This run uses the IHP SG13G2 PDK with a modified .lib file. The gates' delay, capacitance and power values were changed, so the results differ from those of the original IHP SG13G2. The other PDK files (.lef, .gds, wire RC) are unchanged.

==> config.mk <==
export PLATFORM = ihp-sg13g2
export DESIGN_NAME = uart_loader_flat
export DESIGN_NICKNAME = d
export VERILOG_FILES = /design/src/rtl/uart_loader_if.sv /design/src/rtl/uart_loader.sv /design/src/flat_wrapper.sv
export SDC_FILE = /design/constraint.sdc
export NUM_CORES = 1
export LEC_CHECK = 0
export ABC_AREA = 1
export BUFFER_PORTS_ARGS = -buffer_cell sg13g2_buf_1
export CAP_MARGIN = 25
export CORE_MARGIN = 35
export CORE_UTILIZATION = 59
export DETAILED_ROUTE_END_ITERATION = 10
export LIB_FILES = /design/modified/sg13g2_stdcell_typ_1p20V_25C.lib
export MAX_ROUTING_LAYER = Metal4
export PLACE_DENSITY = 0.92
export SLEW_MARGIN = 20
export SYNTH_ARGS = -nofsm -noshare
export SYNTH_HDL_FRONTEND = slang
export SYNTH_SLANG_ARGS = --single-unit
==> constraint.sdc <==
create_clock -name clk -period 4.1 [get_ports clk]
set_clock_uncertainty 0.2 [all_clocks]
set_input_delay 0.41 -clock clk [delete_from_list [all_inputs] [get_ports clk]]
set_output_delay 0.41 -clock clk [all_outputs]
set_load 0.02 [all_outputs]
==> src/rtl/uart_loader_if.sv <==
// Memory write port driven by the UART loader: assembled word, byte address, strobe.
interface uart_loader_if;
  logic [31:0] data_out;
  logic [31:0] addr_out;
  logic        we;

  modport master (output data_out, output addr_out, output we);
  modport slave  (input  data_out, input  addr_out, input  we);
endinterface

==> src/rtl/uart_loader.sv <==
// 8N1 UART receiver feeding a little-endian word assembler that writes a length-prefixed
// image into CPU memory and raises done once the announced word count has been stored.
module uart_loader #(
  parameter int          CLK_FREQ  = 100000000,
  parameter int          BAUD      = 115200,
  parameter logic [31:0] ADDR_BASE = 32'h0000_0000
) (
  input  logic          clk,
  input  logic          rst_n,
  input  logic          rx,
  uart_loader_if.master wr,
  output logic          done,
  output logic          frame_err
);

  localparam int CPB   = CLK_FREQ / BAUD;
  localparam int CNT_W = (CPB > 2) ? $clog2(CPB) : 1;
  localparam logic [CNT_W-1:0] CNT_HALF = CNT_W'(CPB / 2 - 1);
  localparam logic [CNT_W-1:0] CNT_LAST = CNT_W'(CPB - 1);

  typedef enum logic [1:0] {B_IDLE, B_START, B_DATA, B_STOP} byte_state_t;
  typedef enum logic [1:0] {W_HDR, W_BODY, W_DONE} word_state_t;

  logic             r_rx_meta;
  logic             r_rx_s;
  byte_state_t      r_bstate;
  logic [CNT_W-1:0] r_cnt;
  logic [2:0]       r_bit;
  logic [7:0]       r_shift;
  logic [7:0]       r_byte;
  logic             r_byte_valid;
  logic             r_frame_err;

  word_state_t      r_wstate;
  logic [1:0]       r_b;
  logic [23:0]      r_word;
  logic [31:0]      r_len;
  logic [31:0]      r_k;
  logic [31:0]      r_data_out;
  logic [31:0]      r_addr_out;
  logic             r_we;
  logic             r_done;
  logic [31:0]      w_word;

  // NOTE: sequential state uses non-blocking assignments so every flop samples pre-edge values.
  always_ff @(posedge clk) begin
    if (!rst_n) begin
      r_rx_meta <= 1'b1;
      r_rx_s    <= 1'b1;
    end else begin
      r_rx_meta <= rx;
      r_rx_s    <= r_rx_meta;
    end
  end

  always_ff @(posedge clk) begin
    if (!rst_n) begin
      r_bstate     <= B_IDLE;
      r_cnt        <= '0;
      r_bit        <= '0;
      r_shift      <= '0;
      r_byte       <= '0;
      r_byte_valid <= 1'b0;
      r_frame_err  <= 1'b0;
    end else begin
      r_byte_valid <= 1'b0;
      case (r_bstate)
        B_IDLE: begin
          if (!r_rx_s) begin
            r_bstate <= B_START;
            r_cnt    <= '0;
          end
        end
        B_START: begin
          // Mid-bit recheck rejects short low glitches on an idle line.
          if (r_cnt == CNT_HALF) begin
            r_cnt <= '0;
            r_bit <= '0;
            r_bstate <= r_rx_s ? B_IDLE : B_DATA;
          end else begin
            r_cnt <= r_cnt + CNT_W'(1);
          end
        end
        B_DATA: begin
          if (r_cnt == CNT_LAST) begin
            r_cnt   <= '0;
            r_shift <= {r_rx_s, r_shift[7:1]};
            if (r_bit == 3'd7) r_bstate <= B_STOP;
            else               r_bit    <= r_bit + 3'd1;
          end else begin
            r_cnt <= r_cnt + CNT_W'(1);
          end
        end
        B_STOP: begin
          if (r_cnt == CNT_LAST) begin
            r_cnt    <= '0;
            r_bstate <= B_IDLE;
            if (r_rx_s) begin
              r_byte       <= r_shift;
              r_byte_valid <= 1'b1;
            end else begin
              r_frame_err <= 1'b1;
            end
          end else begin
            r_cnt <= r_cnt + CNT_W'(1);
          end
        end
        default: r_bstate <= B_IDLE;
      endcase
    end
  end

  // Bytes 0..2 sit in r_word; the incoming byte completes the word on the 4th strobe.
  assign w_word = {r_byte, r_word};

  always_ff @(posedge clk) begin
    if (!rst_n) begin
      r_wstate   <= W_HDR;
      r_b        <= '0;
      r_word     <= '0;
      r_len      <= '0;
      r_k        <= '0;
      r_data_out <= '0;
      r_addr_out <= ADDR_BASE;
      r_we       <= 1'b0;
      r_done     <= 1'b0;
    end else begin
      r_we <= 1'b0;
      case (r_wstate)
        W_HDR: begin
          if (r_byte_valid) begin
            r_word <= {r_byte, r_word[23:8]};
            if (r_b == 2'd3) begin
              r_b   <= '0;
              r_len <= w_word;
              r_k   <= '0;
              if (w_word == 32'd0) begin
                r_wstate <= W_DONE;
                r_done   <= 1'b1;
              end else begin
                r_wstate <= W_BODY;
              end
            end else begin
              r_b <= r_b + 2'd1;
            end
          end
        end
        W_BODY: begin
          if (r_byte_valid) begin
            r_word <= {r_byte, r_word[23:8]};
            if (r_b == 2'd3) begin
              r_b        <= '0;
              r_data_out <= w_word;
              r_addr_out <= ADDR_BASE + (r_k << 2);
              r_we       <= 1'b1;
              r_k        <= r_k + 32'd1;
              if (r_k + 32'd1 == r_len) r_wstate <= W_DONE;
            end else begin
              r_b <= r_b + 2'd1;
            end
          end
        end
        W_DONE:  r_done   <= 1'b1;
        default: r_wstate <= W_HDR;
      endcase
    end
  end

  assign wr.data_out = r_data_out;
  assign wr.addr_out = r_addr_out;
  assign wr.we       = r_we;
  assign done        = r_done;
  assign frame_err   = r_frame_err;

endmodule
==> src/flat_wrapper.sv <==
// flat-port wrapper written by rule: the top's interface ports become plain ports
module uart_loader_flat 
#(
  parameter int          CLK_FREQ  = 100000000,
  parameter int          BAUD      = 115200,
  parameter logic [31:0] ADDR_BASE = 32'h0000_0000
)
  (clk, rst_n, rx, done, frame_err, wr_data_out, wr_addr_out, wr_we);
  uart_loader_if wr_i ();
  input  logic clk;
  input  logic rst_n;
  input  logic rx;
  output logic done;
  output logic frame_err;
  output wire logic [$bits(wr_i.data_out)-1:0] wr_data_out;
  output wire logic [$bits(wr_i.addr_out)-1:0] wr_addr_out;
  output wire logic [$bits(wr_i.we)-1:0] wr_we;
  assign wr_data_out = wr_i.data_out;
  assign wr_addr_out = wr_i.addr_out;
  assign wr_we = wr_i.we;
  uart_loader #(.CLK_FREQ(CLK_FREQ), .BAUD(BAUD), .ADDR_BASE(ADDR_BASE)) u_core (.clk(clk), .rst_n(rst_n), .rx(rx), .wr(wr_i), .done(done), .frame_err(frame_err));
endmodule
==> ihp-sg13g2_excerpts/config.mk <==
# Excerpt of ihp-sg13g2/config.mk
# A value set with ?= is a default, which the design's own settings replace.
export DONT_USE_CELLS += \
sg13g2_lgcp_1 \
sg13g2_sighold \
sg13g2_slgcp_1 \
sg13g2_dfrbp_2
export CORE_MARGIN ?= 17.5
export PLACE_DENSITY ?= 0.65
export MIN_ROUTING_LAYER    ?= Metal2
export MAX_ROUTING_LAYER    ?= Metal5
==> ihp-sg13g2_excerpts/tech.lef <==
# Excerpt of ihp-sg13g2/lef/sg13g2_tech.lef
LAYER Metal1
  TYPE ROUTING ;
  DIRECTION HORIZONTAL ;
  PITCH 0.42 ;
  WIDTH 0.16 ;
END Metal1
LAYER Metal2
  TYPE ROUTING ;
  DIRECTION VERTICAL ;
  PITCH 0.48 ;
  WIDTH 0.20 ;
END Metal2
LAYER Metal3
  TYPE ROUTING ;
  DIRECTION HORIZONTAL ;
  PITCH 0.42 ;
  WIDTH 0.20 ;
END Metal3
LAYER Metal4
  TYPE ROUTING ;
  DIRECTION VERTICAL ;
  PITCH 0.48 ;
  WIDTH 0.20 ;
END Metal4
LAYER Metal5
  TYPE ROUTING ;
  DIRECTION HORIZONTAL ;
  PITCH 0.42 ;
  WIDTH 0.20 ;
END Metal5
# Excerpt of ihp-sg13g2/lef/sg13g2_stdcell.lef
SITE CoreSite
  CLASS CORE ;
  SIZE 0.48 BY 3.78 ;
END CoreSite
==> ihp-sg13g2_excerpts/setRC.tcl <==
# Excerpt of ihp-sg13g2/setRC.tcl
# Resistance in kohm and capacitance in pF, per um of wire. Final timing uses extracted values instead.
set_layer_rc -layer Metal2 -resistance 2.53519E-03 -capacitance 1.69121E-04
set_layer_rc -layer Metal3 -resistance 1.54329E-03 -capacitance 1.82832E-04
set_layer_rc -layer Metal4 -resistance 6.31424E-04 -capacitance 1.66454E-04
set_layer_rc -layer Metal5 -resistance 6.84051E-04 -capacitance 8.57431E-05
set_wire_rc -signal -resistance 2.07259E-03 -capacitance 1.73072E-04
set_wire_rc -clock -resistance 2.48603E-03 -capacitance 1.44812E-04
==> ihp-sg13g2_excerpts/modified/cells.lib <==
/* modified .lib: these are not the original PDK's values */
/* An excerpt, not the whole library; the values are the modified ones that the flow read. It holds,
   for a selection of cell families, the type with the most total area after synthesis of run 1.
   Some cells of the worst setup path after synthesis of run 1 are included. Delay tables are given
   for some arcs of that path, cut to the rows and columns near its slews and loads. The other
   tables are samples, cut to their first index points. Other cells, attributes and tables are
   omitted. */
/* /design/modified/sg13g2_stdcell_typ_1p20V_25C.lib (modified) */
library (sg13g2_stdcell_typ_1p20V_25C) {
  delay_model : table_lookup;
  capacitive_load_unit (1,pf);
  leakage_power_unit : "1pW";
  time_unit : "1ns";
  voltage_unit : "1V";
  input_threshold_pct_fall : 50;
  input_threshold_pct_rise : 50;
  nom_voltage : 1.2;
  output_threshold_pct_fall : 50;
  output_threshold_pct_rise : 50;
  slew_lower_threshold_pct_fall : 20;
  slew_lower_threshold_pct_rise : 20;
  slew_upper_threshold_pct_fall : 80;
  slew_upper_threshold_pct_rise : 80;
  power_lut_template (POWER_7x7ds1) {
    variable_1 : input_transition_time;
    variable_2 : total_output_net_capacitance;
  }
  lu_table_template (TIMING_DELAY_7x7ds1) {
    variable_1 : input_net_transition;
    variable_2 : total_output_net_capacitance;
  }
  power_lut_template (passive_POWER_7x1ds1) {
    variable_1 : input_transition_time;
  }
  cell (sg13g2_a21oi_1) {
    area : 9.072;
    cell_leakage_power : 165.992;
    pin (Y) {
      direction : "output";
      function : "!((A1*A2)+B1)";
      max_capacitance : 0.3;
      timing () {
        related_pin : "A1";
        timing_sense : negative_unate;
        timing_type : combinational;
        cell_rise (TIMING_DELAY_7x7ds1) {
          index_1 ("0.0186, 0.0966, 0.174");
          index_2 ("0.001, 0.0234, 0.039");
          values ( \
            "0.0694271, 0.26448, 0.397729", \
            "0.107519, 0.31252, 0.446396", \
            "0.12837, 0.352909, 0.488489" \
          );
        }
      }
      internal_power () {
        related_pin : "B1";
        rise_power (POWER_7x7ds1) {
          index_1 ("0.0186, 0.0966");
          index_2 ("0.001, 0.0234");
          values ( \
            "0.00143311, 0.00171904", \
            "0.00139512, 0.00156001" \
          );
        }
      }
    }
    pin (A1) {
      direction : "input";
      capacitance : 0.00373726;
    }
    pin (A2) {
      direction : "input";
      capacitance : 0.00378137;
    }
    pin (B1) {
      direction : "input";
      capacitance : 0.00356908;
    }
  }
  cell (sg13g2_and2_1) {
    area : 9.072;
    cell_leakage_power : 177.517;
    pin (X) {
      direction : "output";
      function : "(A*B)";
      max_capacitance : 0.3;
      timing () {
        related_pin : "A";
        timing_sense : positive_unate;
        timing_type : combinational;
        cell_rise (TIMING_DELAY_7x7ds1) {
          index_1 ("0.0186, 0.0966, 0.174");
          index_2 ("0.001, 0.0234, 0.039");
          values ( \
            "0.0629826, 0.128328, 0.169846", \
            "0.0935628, 0.159833, 0.201278", \
            "0.11363, 0.180685, 0.222346" \
          );
        }
      }
    }
    pin (A) {
      direction : "input";
      capacitance : 0.0021866;
    }
    pin (B) {
      direction : "input";
      capacitance : 0.00218106;
    }
  }
  cell (sg13g2_buf_1) {
    area : 7.2576;
    cell_leakage_power : 104.801;
    pin (X) {
      direction : "output";
      function : "A";
      max_capacitance : 0.3;
    }
    pin (A) {
      direction : "input";
      capacitance : 0.0024671;
    }
  }
  cell (sg13g2_buf_4) {
    area : 14.5152;
    pin (X) {
      direction : "output";
      function : "A";
      max_capacitance : 1.2;
      timing () {
        related_pin : "A";
        timing_sense : positive_unate;
        timing_type : combinational;
        cell_fall (TIMING_DELAY_7x7ds1) {
          index_1 ("0.0966, 0.174");
          index_2 ("0.001, 0.0936, 0.156");
          values ( \
            "0.122809, 0.203018, 0.246769", \
            "0.153166, 0.23594, 0.279652" \
          );
        }
      }
    }
    pin (A) {
      direction : "input";
      capacitance : 0.00403534;
    }
  }
  cell (sg13g2_dfrbpq_1) {
    area : 48.9888;
    cell_leakage_power : 934.244;
    pin (Q) {
      direction : "output";
      function : "IQ";
      max_capacitance : 0.3;
      timing () {
        related_pin : "CLK";
        timing_sense : non_unate;
        timing_type : rising_edge;
        cell_rise (TIMING_DELAY_7x7ds1) {
          index_1 ("0.0186, 0.0966, 0.174");
          index_2 ("0.001, 0.0234");
          values ( \
            "0.139118, 0.197185", \
            "0.172556, 0.231135", \
            "0.195401, 0.253873" \
          );
        }
      }
    }
    pin (CLK) {
      direction : "input";
      capacitance : 0.00252041;
      internal_power () {
        rise_power (passive_POWER_7x1ds1) {
          index_1 ("0.0186, 0.0966");
          values ( \
            "0.0110468, 0.0106605" \
          );
        }
      }
    }
    pin (D) {
      direction : "input";
      capacitance : 0.00129185;
    }
    pin (RESET_B) {
      direction : "input";
      capacitance : 0.00462886;
    }
    ff (IQ,IQN) {
      clear : "RESET_B'";
      clocked_on : "CLK";
      next_state : "D";
    }
  }
  cell (sg13g2_inv_1) {
    area : 5.4432;
    cell_leakage_power : 86.3144;
    pin (Y) {
      direction : "output";
      function : "!(A)";
      max_capacitance : 0.3;
      timing () {
        related_pin : "A";
        timing_sense : negative_unate;
        timing_type : combinational;
        cell_fall (TIMING_DELAY_7x7ds1) {
          index_1 ("0.0966, 0.174");
          index_2 ("0.001, 0.0234");
          values ( \
            "0.0503989, 0.14967", \
            "0.0640166, 0.192907" \
          );
        }
      }
    }
    pin (A) {
      direction : "input";
      capacitance : 0.00346961;
    }
  }
  cell (sg13g2_nand2_1) {
    area : 7.2576;
    cell_leakage_power : 85.3079;
    pin (Y) {
      direction : "output";
      function : "!(A*B)";
      max_capacitance : 0.3;
    }
    pin (A) {
      direction : "input";
      capacitance : 0.00308795;
    }
    pin (B) {
      direction : "input";
      capacitance : 0.00318659;
    }
  }
  cell (sg13g2_nand2_2) {
    area : 10.8864;
    pin (Y) {
      direction : "output";
      function : "!(A*B)";
      max_capacitance : 0.6;
      timing () {
        related_pin : "A";
        timing_sense : negative_unate;
        timing_type : combinational;
        cell_fall (TIMING_DELAY_7x7ds1) {
          index_1 ("0.0186, 0.0966");
          index_2 ("0.001, 0.0468, 0.078");
          values ( \
            "0.0366419, 0.169603, 0.25738", \
            "0.0642367, 0.224248, 0.313092" \
          );
        }
      }
    }
    pin (A) {
      direction : "input";
      capacitance : 0.00598303;
    }
    pin (B) {
      direction : "input";
      capacitance : 0.00611305;
    }
  }
  cell (sg13g2_nor2_1) {
    area : 7.2576;
    cell_leakage_power : 81.265;
    pin (Y) {
      direction : "output";
      function : "!(A+B)";
      max_capacitance : 0.3;
    }
    pin (A) {
      direction : "input";
      capacitance : 0.0035576;
    }
    pin (B) {
      direction : "input";
      capacitance : 0.0034153;
    }
  }
  cell (sg13g2_nor2b_1) {
    area : 9.072;
    pin (Y) {
      direction : "output";
      function : "!(A+!B_N)";
      max_capacitance : 0.3;
      timing () {
        related_pin : "A";
        timing_sense : negative_unate;
        timing_type : combinational;
        cell_fall (TIMING_DELAY_7x7ds1) {
          index_1 ("0.0186, 0.0966, 0.174");
          index_2 ("0.001, 0.0234");
          values ( \
            "0.0240514, 0.0810838", \
            "0.0473871, 0.131767", \
            "0.0599294, 0.169565" \
          );
        }
      }
    }
    pin (A) {
      direction : "input";
      capacitance : 0.00342047;
    }
    pin (B_N) {
      direction : "input";
      capacitance : 0.00265114;
    }
  }
  cell (sg13g2_o21ai_1) {
    area : 9.072;
    cell_leakage_power : 227.952;
    pin (Y) {
      direction : "output";
      function : "!((A1+A2)*B1)";
      max_capacitance : 0.3;
      timing () {
        related_pin : "A1";
        timing_sense : negative_unate;
        timing_type : combinational;
        cell_rise (TIMING_DELAY_7x7ds1) {
          index_1 ("0.0186, 0.0966, 0.174");
          index_2 ("0.001, 0.0234, 0.039");
          values ( \
            "0.0741941, 0.248226, 0.367392", \
            "0.105837, 0.284196, 0.403676", \
            "0.126411, 0.314979, 0.434897" \
          );
        }
      }
      internal_power () {
        related_pin : "B1";
        rise_power (POWER_7x7ds1) {
          index_1 ("0.0186, 0.0966, 0.174");
          index_2 ("0.001, 0.0234, 0.039");
          values ( \
            "0.00172614, 0.00224959, 0.00224182", \
            "0.00156982, 0.00200902, 0.00204874", \
            "0.00172095, 0.00186158, 0.00200056" \
          );
        }
      }
    }
    pin (A1) {
      direction : "input";
      capacitance : 0.00330412;
    }
    pin (A2) {
      direction : "input";
      capacitance : 0.00327379;
    }
    pin (B1) {
      direction : "input";
      capacitance : 0.00314544;
    }
  }
  cell (sg13g2_tiehi) {
    area : 7.2576;
    cell_leakage_power : 63.292;
    pin (L_HI) {
      direction : "output";
      function : "1";
    }
  }
  cell (sg13g2_xnor2_1) {
    area : 14.5152;
    cell_leakage_power : 177.238;
    pin (Y) {
      direction : "output";
      function : "!(A^B)";
      max_capacitance : 0.3;
      timing () {
        related_pin : "B";
        timing_sense : non_unate;
        timing_type : combinational;
        cell_rise (TIMING_DELAY_7x7ds1) {
          index_1 ("0.0186, 0.0966, 0.174");
          index_2 ("0.001, 0.0234, 0.039");
          values ( \
            "0.040069, 0.153178, 0.229698", \
            "0.0641232, 0.18379, 0.260556", \
            "0.079209, 0.212922, 0.290512" \
          );
        }
      }
    }
    pin (A) {
      direction : "input";
      capacitance : 0.0053407;
    }
    pin (B) {
      direction : "input";
      capacitance : 0.00483389;
    }
  }
}
The following results are with the modified .lib, not the original.
# == Cells and area after synthesis of run 1, for the excerpt's cell types ==
# synth_cell_usage
cell,count,area_um2
dfrbpq_1,191,9356.9
o21ai_1,178,1614.8
a21oi_1,141,1279.2
xnor2_1,46,667.7
inv_1,108,587.9
nand2_1,55,399.2
buf_1,53,384.7
nor2_1,52,377.4
and2_1,5,45.4
nor2b_1,5,45.4
nand2_2,4,43.5
buf_4,1,14.5
tiehi,1,7.3
types not in the excerpt (15),107,1173.9
all cells,947,15997.5

# == Worst setup path after synthesis of run 1, arc by arc ==
# Ideal clock, no wire load.
# synth_launch
path_kind,register to register
launch_clock_arrival_ns,0.0000
# synth_path_arcs
cell,arc,edge_in_out,input_slew_ns,fanout,output_load_pF,cell_delay_ns
dfrbpq_1,CLK to Q,rise to rise,0.0000,4,0.0181,0.1753
nand2_2,B to Y,rise to fall,0.0736,3,0.0145,0.1087
nor3_2,C to Y,fall to rise,0.0845,4,0.0142,0.1399
nand3_1,A to Y,rise to fall,0.1448,2,0.0111,0.2002
nor3_2,C to Y,fall to rise,0.1729,2,0.0080,0.1304
nand3_1,A to Y,rise to fall,0.1188,2,0.0111,0.1892
nor3_2,C to Y,fall to rise,0.1673,2,0.0080,0.1290
nand3_1,A to Y,rise to fall,0.1179,1,0.0033,0.1183
nor3_1,C to Y,fall to rise,0.0910,2,0.0080,0.1562
nand3_1,A to Y,rise to fall,0.1602,1,0.0033,0.1314
nor3_1,C to Y,fall to rise,0.1004,2,0.0080,0.1595
nand2_1,A to Y,rise to fall,0.1616,1,0.0063,0.1254
nor3_2,C to Y,fall to rise,0.0953,3,0.0147,0.1463
nand3_1,A to Y,rise to fall,0.1495,1,0.0039,0.1334
buf_4,A to X,fall to fall,0.1035,5,0.0208,0.1427
xnor2_1,B to Y,fall to rise,0.0412,3,0.0100,0.0934
inv_1,A to Y,rise to fall,0.0980,1,0.0030,0.0598
nand2_1,A to Y,fall to rise,0.0395,1,0.0033,0.0470
nand3_1,C to Y,rise to fall,0.0391,1,0.0033,0.1031
nor2_1,B to Y,fall to rise,0.0779,1,0.0061,0.0935
nand2_2,A to Y,rise to fall,0.0862,1,0.0064,0.0790
nor2_2,B to Y,fall to rise,0.0576,1,0.0068,0.0669
nor2b_2,A to Y,rise to fall,0.0581,2,0.0128,0.0525
nor2b_2,A to Y,fall to rise,0.0417,1,0.0035,0.0490
nor2b_1,A to Y,rise to fall,0.0408,1,0.0013,0.0316
# synth_capture
arrival_time_ns,2.8614
t_required_ns,3.7940
path_slack_ns,0.9325

The following results are with the modified .lib, not the original.
==> results.md, run 1 <==
- Combinational cells account for under 10% of the total power.
- The cell count after synthesis came out at 947.
- The internal power is 3.85 mW.
- The clock network fraction of design power is 42.1%.
- The via count of the first global-routing pass is around 7500.
- The setup path with the least slack is of type register to register.
- The launching point of the worst reg2reg path is u_core.r_k[0].
- The number of clock buffers added by TritonCTS is 49.
- Clock-pin slew was measured on the worst setup and hold paths at ~0.04 ns.
- The number of library cell types mapped by synthesis is 28.
- The first global-routing pass estimated roughly 50000 µm of wire.
- The kind of end point of the critical path is a register.
- The clock reaches the later pin of the worst-skew pair after 0.49 ns.
- The die height is approximately 230 µm.
- Net switching is 14.7% of the power.
- The area share of the largest cell type after synthesis is 58.5%.
- The number of max-fanout violations in the final report is 1.
- The end of the worst register-to-register path is u_core.r_wstate[0].
- The total power per unit cell area is 230 nW/µm².
- The floorplan step set the die width to 235 µm.
- After layout, the minimum clock period comes to 3.74 ns.
- The portion of netlist area occupied by mux cells is 0%.
- In this run the worst hold path is classified as register to register.
- The number of hold-slack violations in the final timing report came to 0.
- The critical path ends at u_core.r_wstate[0].
- The final RePlAce weighted congestion is 0.608.
- The largest fanout of any net on the critical path is 5.
- The data arrival time of the critical path is between 3 and 4 ns.
- The initial antenna violation count is 0.
- On the critical path, the stage with the largest delay is an instance of sg13g2_nand3_1.
- The sum of overflow across all layers after global routing is 0.
- The fill cell total of the finished layout is 999.
- The complex-gate fraction of the synthesized area is 18.2%.
- The count of port buffers added during placement is 67.
- Of the cells placed in the final design, the portion with a size suffix greater than 1 is 6.02%.
- The final reports fail on fanout limit.
- The synthesized netlist occupies a cell area of 16000 µm².
- From synthesis to final layout, the design area changed by 22.3%.
- The area of the core region is 26100 µm².
- Sequential cells were found to cover between 50% and 60% of the synthesized design area.
- The number of maximum-capacitance violations is 0.
- The number of antenna repair diodes is 0.
- The clock drives 191 sinks.
- Row generation in the floorplan step produced 42 rows.
- The final total negative setup slack is 0 ns.
- In this design, the stage delay of the slowest critical-path cell is 0.22 ns.
- The number of H-tree branching levels is 5.
- No sink is reached through more buffers than the 3 on the longest clock path.
- The highest attainable clock frequency is 268 MHz.
- The residual DRC count is 0.
- For the pin with the worst max-slew slack, the measured transition is 0.641 ns.
- Summed over all layers, the routed wires come to 32800 µm.
- The count of antenna-violating nets left after detailed routing is 0.
- Sequential cells burn 56.1% of the power.
- The fraction of the core area covered by cells at the end of the flow is 75.1%.
- The count of pins over their slew limit is 0.
- Headroom to the max-slew limit came out at between 70% and 80%.
- Setup violations remaining at the end of the flow were counted as 0.
- Summing the areas of all and, or, nand and nor instances in the mapped netlist gives a little under an eighth of the synthesized area.
- The number of flip-flops and latches in the synthesized netlist is about 190.
- The number of nets in the final layout is roughly 1300.
- In the post-synthesis netlist, the biggest area contributors are sg13g2_dfrbpq_1 (58%), sg13g2_o21ai_1 (10%), sg13g2_a21oi_1 (8.0%), sg13g2_xnor2_1 (4.2%), sg13g2_inv_1 (3.7%).
- The number of design-rule violations left by the first detailed-router iteration is 520.
- The CTS tree is done.
- The first TritonRoute pass finished after 4 iterations.
- Tracing the worst setup path back leads to its startpoint at u_core.r_k[0].
- The pin count of the biggest net entering global routing is 17.
- The cell depth of the worst flop-to-flop path is 25.
- The cell that appears most often on the critical path is sg13g2_nand3_1.
- The synthesized area per cell is 16.9 µm².
- After detailed routing, the average wire length per cell comes to 25.7 µm.
- The number of primary I/O pins is 70.
- For this run, the number of Yosys warnings is 1.
- The final critical path takes up 91.1% of the cycle.
- The combinational family with the most area after synthesis is compound AO/OA/AOI/OAI gates.
- For this floorplan the total number of well-tap instances is 0.
- Setup repair after global routing left no endpoint under its margin.
- The static power due to leakage is 665 nW.
- The flow ran to the end, but the final reports show violations.
- The ratio of routed vias to standard cells is 5.93.
- Summed over all instances, the cell type with the most area after synthesis is sg13g2_dfrbpq_1.
- In this run the power spent charging and discharging nets is about 0.66 mW.
- The worst setup path is launched from a register.
- The floorplan step defined a die boundary enclosing 55100 µm².
- The minimum setup slack among reg-to-reg paths is 0.36 ns.
- For the worst setup path, the data required time is 4.29 ns.
- Clock tree synthesis selected as its root buffer the cell sg13g2_buf_8.
- Detailed placement finished with a half-perimeter wire length of 22800 µm.
- The post-synthesis xor/xnor area fraction is 5.26%.
- The peak ir drop on the vdd network is 0.00458 V.
- Summing over every cut layer, the via total after detailed routing is 7584.
- Global routing used a little over a tenth of the available tracks across all layers.
- After clock tree synthesis, the repair step resized 0 gates.
- Once the floorplan was initialized, standard cells occupied between 60% and 70% of the core.
[cells by family after synthesis]
| logic type | count (synthesis) |
|---|---|
| simple gates | 209 |
| buf+inv | 166 |
| other cells | 2 |
| flops | 191 |
| compound gates | 321 |
| xor+xnor | 58 |
[power by group through the flow]
stage	combinational, mW	clock [mW]	sequential, mW
2_1_floorplan	0.0556	0	2.55
3_3_place_gp	0.0687	0	2.55
3_5_place_dp	0.0702	0	2.55
4_1_cts	0.0731	1.90	2.53
5_1_grt	0.0911	1.98	2.53
6_report	0.0814	1.90	2.53
[synth_stat cells]
| master | count |
|---|---|
| sg13g2_xor2_1 | 12 |
| sg13g2_inv_2 | 4 |
| sg13g2_nor4_2 | 1 |
| sg13g2_nand2b_1 | 6 |
| sg13g2_nor4_1 | 12 |
| sg13g2_a21oi_1 | 141 |
| sg13g2_tiehi | 1 |
| sg13g2_nor2_1 | 52 |
| sg13g2_and3_1 | 1 |
| sg13g2_and2_1 | 5 |
| sg13g2_o21ai_1 | 178 |
| sg13g2_nand2_2 | 4 |
| sg13g2_nand4_1 | 4 |
| sg13g2_tielo | 1 |
| sg13g2_nand3_1 | 18 |
| sg13g2_a22oi_1 | 1 |
| sg13g2_dfrbpq_1 | 191 |
| sg13g2_nor2_2 | 4 |
| sg13g2_buf_1 | 53 |
| sg13g2_buf_4 | 1 |
| sg13g2_nor2b_2 | 2 |
| sg13g2_nor3_2 | 11 |
| sg13g2_nand2_1 | 55 |
| sg13g2_xnor2_1 | 46 |
| sg13g2_nor3_1 | 29 |
| sg13g2_nor2b_1 | 5 |
| sg13g2_a221oi_1 | 1 |
| sg13g2_inv_1 | 108 |
[layer usage]
metal / vias to the layer above / GRT usage, % / wire (µm)
Metal1: 3788 / - / -
Metal2: 3484 / 19.7 / 17000
Metal3: 312 / 12.1 / 14100
Metal4: 0 / 0.241 / 1740
Metal5: - / - / 0
[repair_timing]
action / in CTS / in global routing
setup buffers: 0 / 3
endpoints found under the setup margin: 0 / 2
hold buffers: 1 / 0
hold endpoints to repair: 1 / 0
[flip-flops by register name, indices dropped and copies added (netlist names), 3 cells and up]
register and flops:
u_core.r_bit 3, u_core.r_byte 8, u_core.r_cnt 10, u_core.r_k 32, u_core.r_len 32, u_core.r_shift 8, u_core.r_word 24, u_core.wr.addr_out 30
u_core.wr.data_out 32
[cells in the final DEF (no fill, tap or decap), types with 4 or more instances in the layout]
cell,instances
sg13g2_a21oi_1,141
sg13g2_and2_1,5
sg13g2_buf_1,143
sg13g2_buf_16,16
sg13g2_buf_8,33
sg13g2_dfrbpq_1,191
sg13g2_inv_1,108
sg13g2_inv_2,4
sg13g2_nand2_1,55
sg13g2_nand2_2,4
sg13g2_nand2b_1,6
sg13g2_nand3_1,18
sg13g2_nand4_1,4
sg13g2_nor2_1,52
sg13g2_nor2_2,4
sg13g2_nor2b_1,5
sg13g2_nor3_1,29
sg13g2_nor3_2,11
sg13g2_nor4_1,12
sg13g2_o21ai_1,178
sg13g2_tiehi,191
sg13g2_xnor2_1,46
sg13g2_xor2_1,12
[critical path: cells and delay by family, from the launching register on]
kind	cells	cell delay [ns]
buffers and inverters	2	0.25
AND/OR/NAND/NOR	22	2.90
AO/OA/AOI/OAI	1	0.07
flip-flops	1	0.21
[how the worst min path moves through the flow]
stage / from / endpoint / slack [ns] / cells after the start
detailed placement: u_core.r_rx_meta / u_core.r_rx_s / 0.06 / 1
floorplan: u_core.r_rx_meta / u_core.r_rx_s / 0.05 / 1
finish: u_core.r_rx_meta / u_core.r_rx_s / 0.07 / 1
global placement: u_core.r_rx_meta / u_core.r_rx_s / 0.06 / 1
CTS: u_core.r_rx_meta / u_core.r_rx_s / 0.07 / 1
global route: u_core.r_rx_meta / u_core.r_rx_s / 0.08 / 1
[per-stage QoR]
stage	instance area [µm²]	setup WS [ns]	hold WS, ns	std cells	power (mW)
after CTS	19500	0.232	0.0719	1276	4.50
after global placement	18000	0.514	0.0573	1225	2.62
final	19600	0.364	0.0689	1279	4.51
after detailed placement	18000	0.348	0.0630	1225	2.63
after global routing	19600	0.00568	0.0762	1279	4.60
after floorplan	17400	0.933	0.0532	1138	2.61
[layout make-up]
cell class	count	area [µm²]	share of cell area, %
Clock buffer	50	1510	7.73
Timing Repair Buffer	145	1070	5.46
Tie cell	193	1400	7.16
Sequential cell	191	9360	47.8
Inverter	112	617	3.15
Multi-Input combinational cell	588	5610	28.7
(Power assumes the default switching activity.)
==> run 2: changes to the inputs <==
Settings changed: CELL_PAD_IN_SITES_DETAIL_PLACEMENT from default to 0, CELL_PAD_IN_SITES_GLOBAL_PLACEMENT from default to 2, CORE_UTILIZATION 59 to 36, PLACE_DENSITY 0.92 to 0.87.
Clock period 4.1 ns to 3.2 ns, I/O delays scaled along.
The following results are with the modified .lib, not the original.
==> run 2 against run 1 <==
Effect of this change:
- the run ends with fanout limit, setup timing unresolved
- cell count grew 5.0%
- die area rose by 43%
- setup slack lost 0.62 ns
- global-route usage down 3.6 points
- highest routed layer unchanged
==> results.md, run 2 (synthesis gave the netlist of run 1 again) <==
- The design received a total of 0 well taps at floorplan.
- The congestion estimate from routability-driven global placement came to slightly above 0.6.
- The internal power is 4.93 mW.
- Data on the critical path is required at its endpoint by 3.37 ns.
- The clock drives 191 sinks.
- Fill cells in the final layout number 2651.
- The total wire length after detailed routing is 31400 µm.
- The overall power is 5.76 mW.
- The setup slack of the critical path after layout is -0.257 ns.
- The transition time of the tightest slew-check pin is 0.361 ns.
- The multi-input combinational cells in the finished layout cover a total of 5670 µm².
- In this run the critical register-to-register path is captured at u_core.r_wstate[1].
- The final critical path takes up 108% of the cycle.
- From bottom edge to top edge, the die measures 281 µm.
- The number of hold-slack violations in the final timing report is 0.
- During I/O placement, the number of pins put on the boundary was 70.
- The number of antenna repair diodes is 0.
- Along the worst path, the maximum fanout reaches 3.
- The count of antenna-violating nets left after detailed routing is 0.
- The cell depth of the worst flop-to-flop path is 26.
- The minimum setup slack among reg-to-reg paths is -0.26 ns.
- Following the worst setup path forward leads to its endpoint at u_core.r_wstate[1].
- VDD sags by at most 0.00479 V.
- The flow ran to the end, but the final reports show violations.
- Setup repair after global routing could not meet its margin everywhere.
- The launching point of the worst reg2reg path is u_core.r_k[0].
- Counting the buffers created by CTS gives 49.
- The first global-routing pass estimated between 40000 and 50000 µm of wire.
- The clock network fraction of design power is 42.1%.
- Port buffering added 67 buffers.
- For this design the total switching power over the nets is 0.827 mW.
- Clock tree synthesis selected as its root buffer the cell sg13g2_buf_8.
- The first detailed-routing pass ran for 7 iterations.
- In the final layout, the share of cells above drive strength 1 is 7.30%.
- The kind of end point of the critical path is a register.
- The number of max-fanout violations in the final report is 1.
- In the final layout, flip-flops and latches occupy 9360 µm².
- The static power due to leakage is 1780 nW.
- Cells fill 46.0% of the core in the end.
- The average wire per cell in the routed design is 23.4 µm.
- The startpoint of the worst setup timing path is u_core.r_k[0].
- Once the floorplan was initialized, standard cells occupied 36.5% of the core.
- In this run, flip-flops and latches consume 56.2% of the power.
- The count of final setup violators is 5.
- The floorplan step defined a core boundary enclosing 43800 µm².
- The relative area change from synthesis to final layout is 26.1%.
- The insertion delay of the later-clocked pin in the worst-skew pair is 0.49 ns.
- Leaving out fill and tap cells, the most frequent cell in the layout is sg13g2_buf_1.
- In the final design database the tool counted 1347 nets.
- For the finished layout, the period the worst path requires is 3.46 ns.
- The worst setup slack after placement is -0.0889 ns.
- The total overflow left after global routing is 0.
- The CTS tree is done.
- The switching part of the total power is between 10 and 15%.
- The via count of the first global-routing pass is 7518.
- STA puts the critical path data arrival time at 3.62 ns.
- The clock transition time at the flip-flop clock pins of the worst setup and hold paths is 0.04 ns.
- The via count is 7076.
- In this run the core area contains 55 standard-cell rows.
- The remaining max-slew budget at the tightest pin is between 80% and 90%.
- The number of maximum-capacitance violations is 0.
- The detailed placement HPWL is 23800 µm.
- The startpoint type of the worst setup path is a register.
- The area enclosed by the die boundary is 78800 µm².
- The clock passes through at most 3 buffers.
- The initial antenna violation count is 0.
- The count of pins over their slew limit came to 0.
- The global-route total usage across every layer is 7.18%.
- The ratio of routed vias to standard cells is 5.27.
- After routing the design area is a little over 20000 µm².
- Leaving out fill and tap cells, the most frequent cells in the layout are sg13g2_buf_1 (198), sg13g2_tiehi (191), sg13g2_dfrbpq_1 (190), sg13g2_o21ai_1 (178), sg13g2_a21oi_1 (141).
- The type of the worst setup path is register to register.
- The first routing iteration left approximately 250 violations.
- The final reports fail on fanout limit, setup timing.
- Entering global routing, the biggest net connects 17 pins.
- Combinational logic is responsible for roughly 1.7% of the overall power.
- The classification of the worst-slack hold path is register to register.
- Static timing analysis puts the maximum clock frequency at 289 MHz.
- For this run, design rule violations remaining after detail routing come to 0.
- The die is ~280 µm wide.
- The H-tree was split into 5 levels.
- The placed standard-cell area is between 15000 and 20000 µm².
- The total power per unit cell area is 285 nW/µm².
run 2: cell types whose count changed in the layout (fill, tap and decap cells not counted), sizes merged:
cell / previous run / this run
buf: 194 / 258
run 2: how the worst min path moves through the flow:
stage,to,cells after the start,from,slack (ns)
after floorplan,u_core.r_rx_s,1,u_core.r_rx_meta,0.05
after global placement,u_core.r_rx_s,1,u_core.r_rx_meta,0.06
after detailed placement,u_core.r_rx_s,1,u_core.r_rx_meta,0.06
after CTS,u_core.r_shift[4],4,rst_n,0.06
after global routing,u_core.r_shift[4],4,rst_n,0.09
final,u_core.r_rx_s,1,u_core.r_rx_meta,0.06
run 2: what timing repair did:
item                                   CTS  global route
endpoints found under the hold margin    1             0
hold buffers                             1             0
setup endpoints to repair                2             8
setup buffers                           31            30
pin swaps                                7            21
resized for setup                        2            19
cloned                                   0             0
run 2: per-stage QoR:
stage          setup TNS (ns)  hold WS (ns)  std cells
6_report               -0.733        0.0638       1343
4_1_cts                -0.188        0.0639       1331
2_1_floorplan               0        0.0532       1138
3_3_place_gp         -0.00461        0.0591       1250
3_5_place_dp           -0.175        0.0562       1250
5_1_grt                 -2.16        0.0867       1343
run 2: routing by layer:
metal   GRT usage (%)  up-vias  routed length (µm)
Metal1              -     3919                   -
Metal2           12.0     3081               16200
Metal4         0.0532        0                 382
Metal3           9.02       76               14800
Metal5              -        -                   0
run 2: critical path, cell delays in order, from the launching register on:
cell	delay, ns
sg13g2_dfrbpq_1	0.17
sg13g2_nand2_2	0.11
sg13g2_nor3_2	0.15
sg13g2_nand4_1	0.25
sg13g2_nor3_2	0.17
sg13g2_nand3_1	0.18
sg13g2_buf_1	0.14
sg13g2_buf_1	0.09
sg13g2_buf_1	0.08
sg13g2_buf_1	0.09
sg13g2_xnor2_1	0.10
sg13g2_buf_1	0.13
sg13g2_xnor2_1	0.08
sg13g2_nand3_1	0.13
sg13g2_nor3_2	0.10
sg13g2_nand3_1	0.15
sg13g2_nor3_2	0.10
sg13g2_nand2_1	0.09
sg13g2_nor3_1	0.13
sg13g2_nand2_1	0.09
sg13g2_nor2b_1	0.08
sg13g2_nand3_1	0.11
sg13g2_nor2_1	0.10
sg13g2_nand2_2	0.08
sg13g2_nor2_2	0.07
sg13g2_nor2b_2	0.06
sg13g2_nor3_2	0.07
run 2: power by group through the flow:
stage               Combinational, mW  Clock, mW  Sequential (mW)
finish                         0.0972       2.42             3.24
global route                    0.113       2.57             3.23
CTS                            0.0945       2.46             3.24
detailed placement             0.0935          0             3.27
global placement               0.0937          0             3.27
floorplan                      0.0713          0             3.27
run 2: cell type report:
class | count | share of cell area [%]
Multi-Input combinational cell | 588 | 28.1
Timing Repair Buffer | 209 | 7.97
Sequential cell | 191 | 46.4
Tie cell | 193 | 6.94
Clock buffer | 50 | 7.50
Inverter | 112 | 3.06
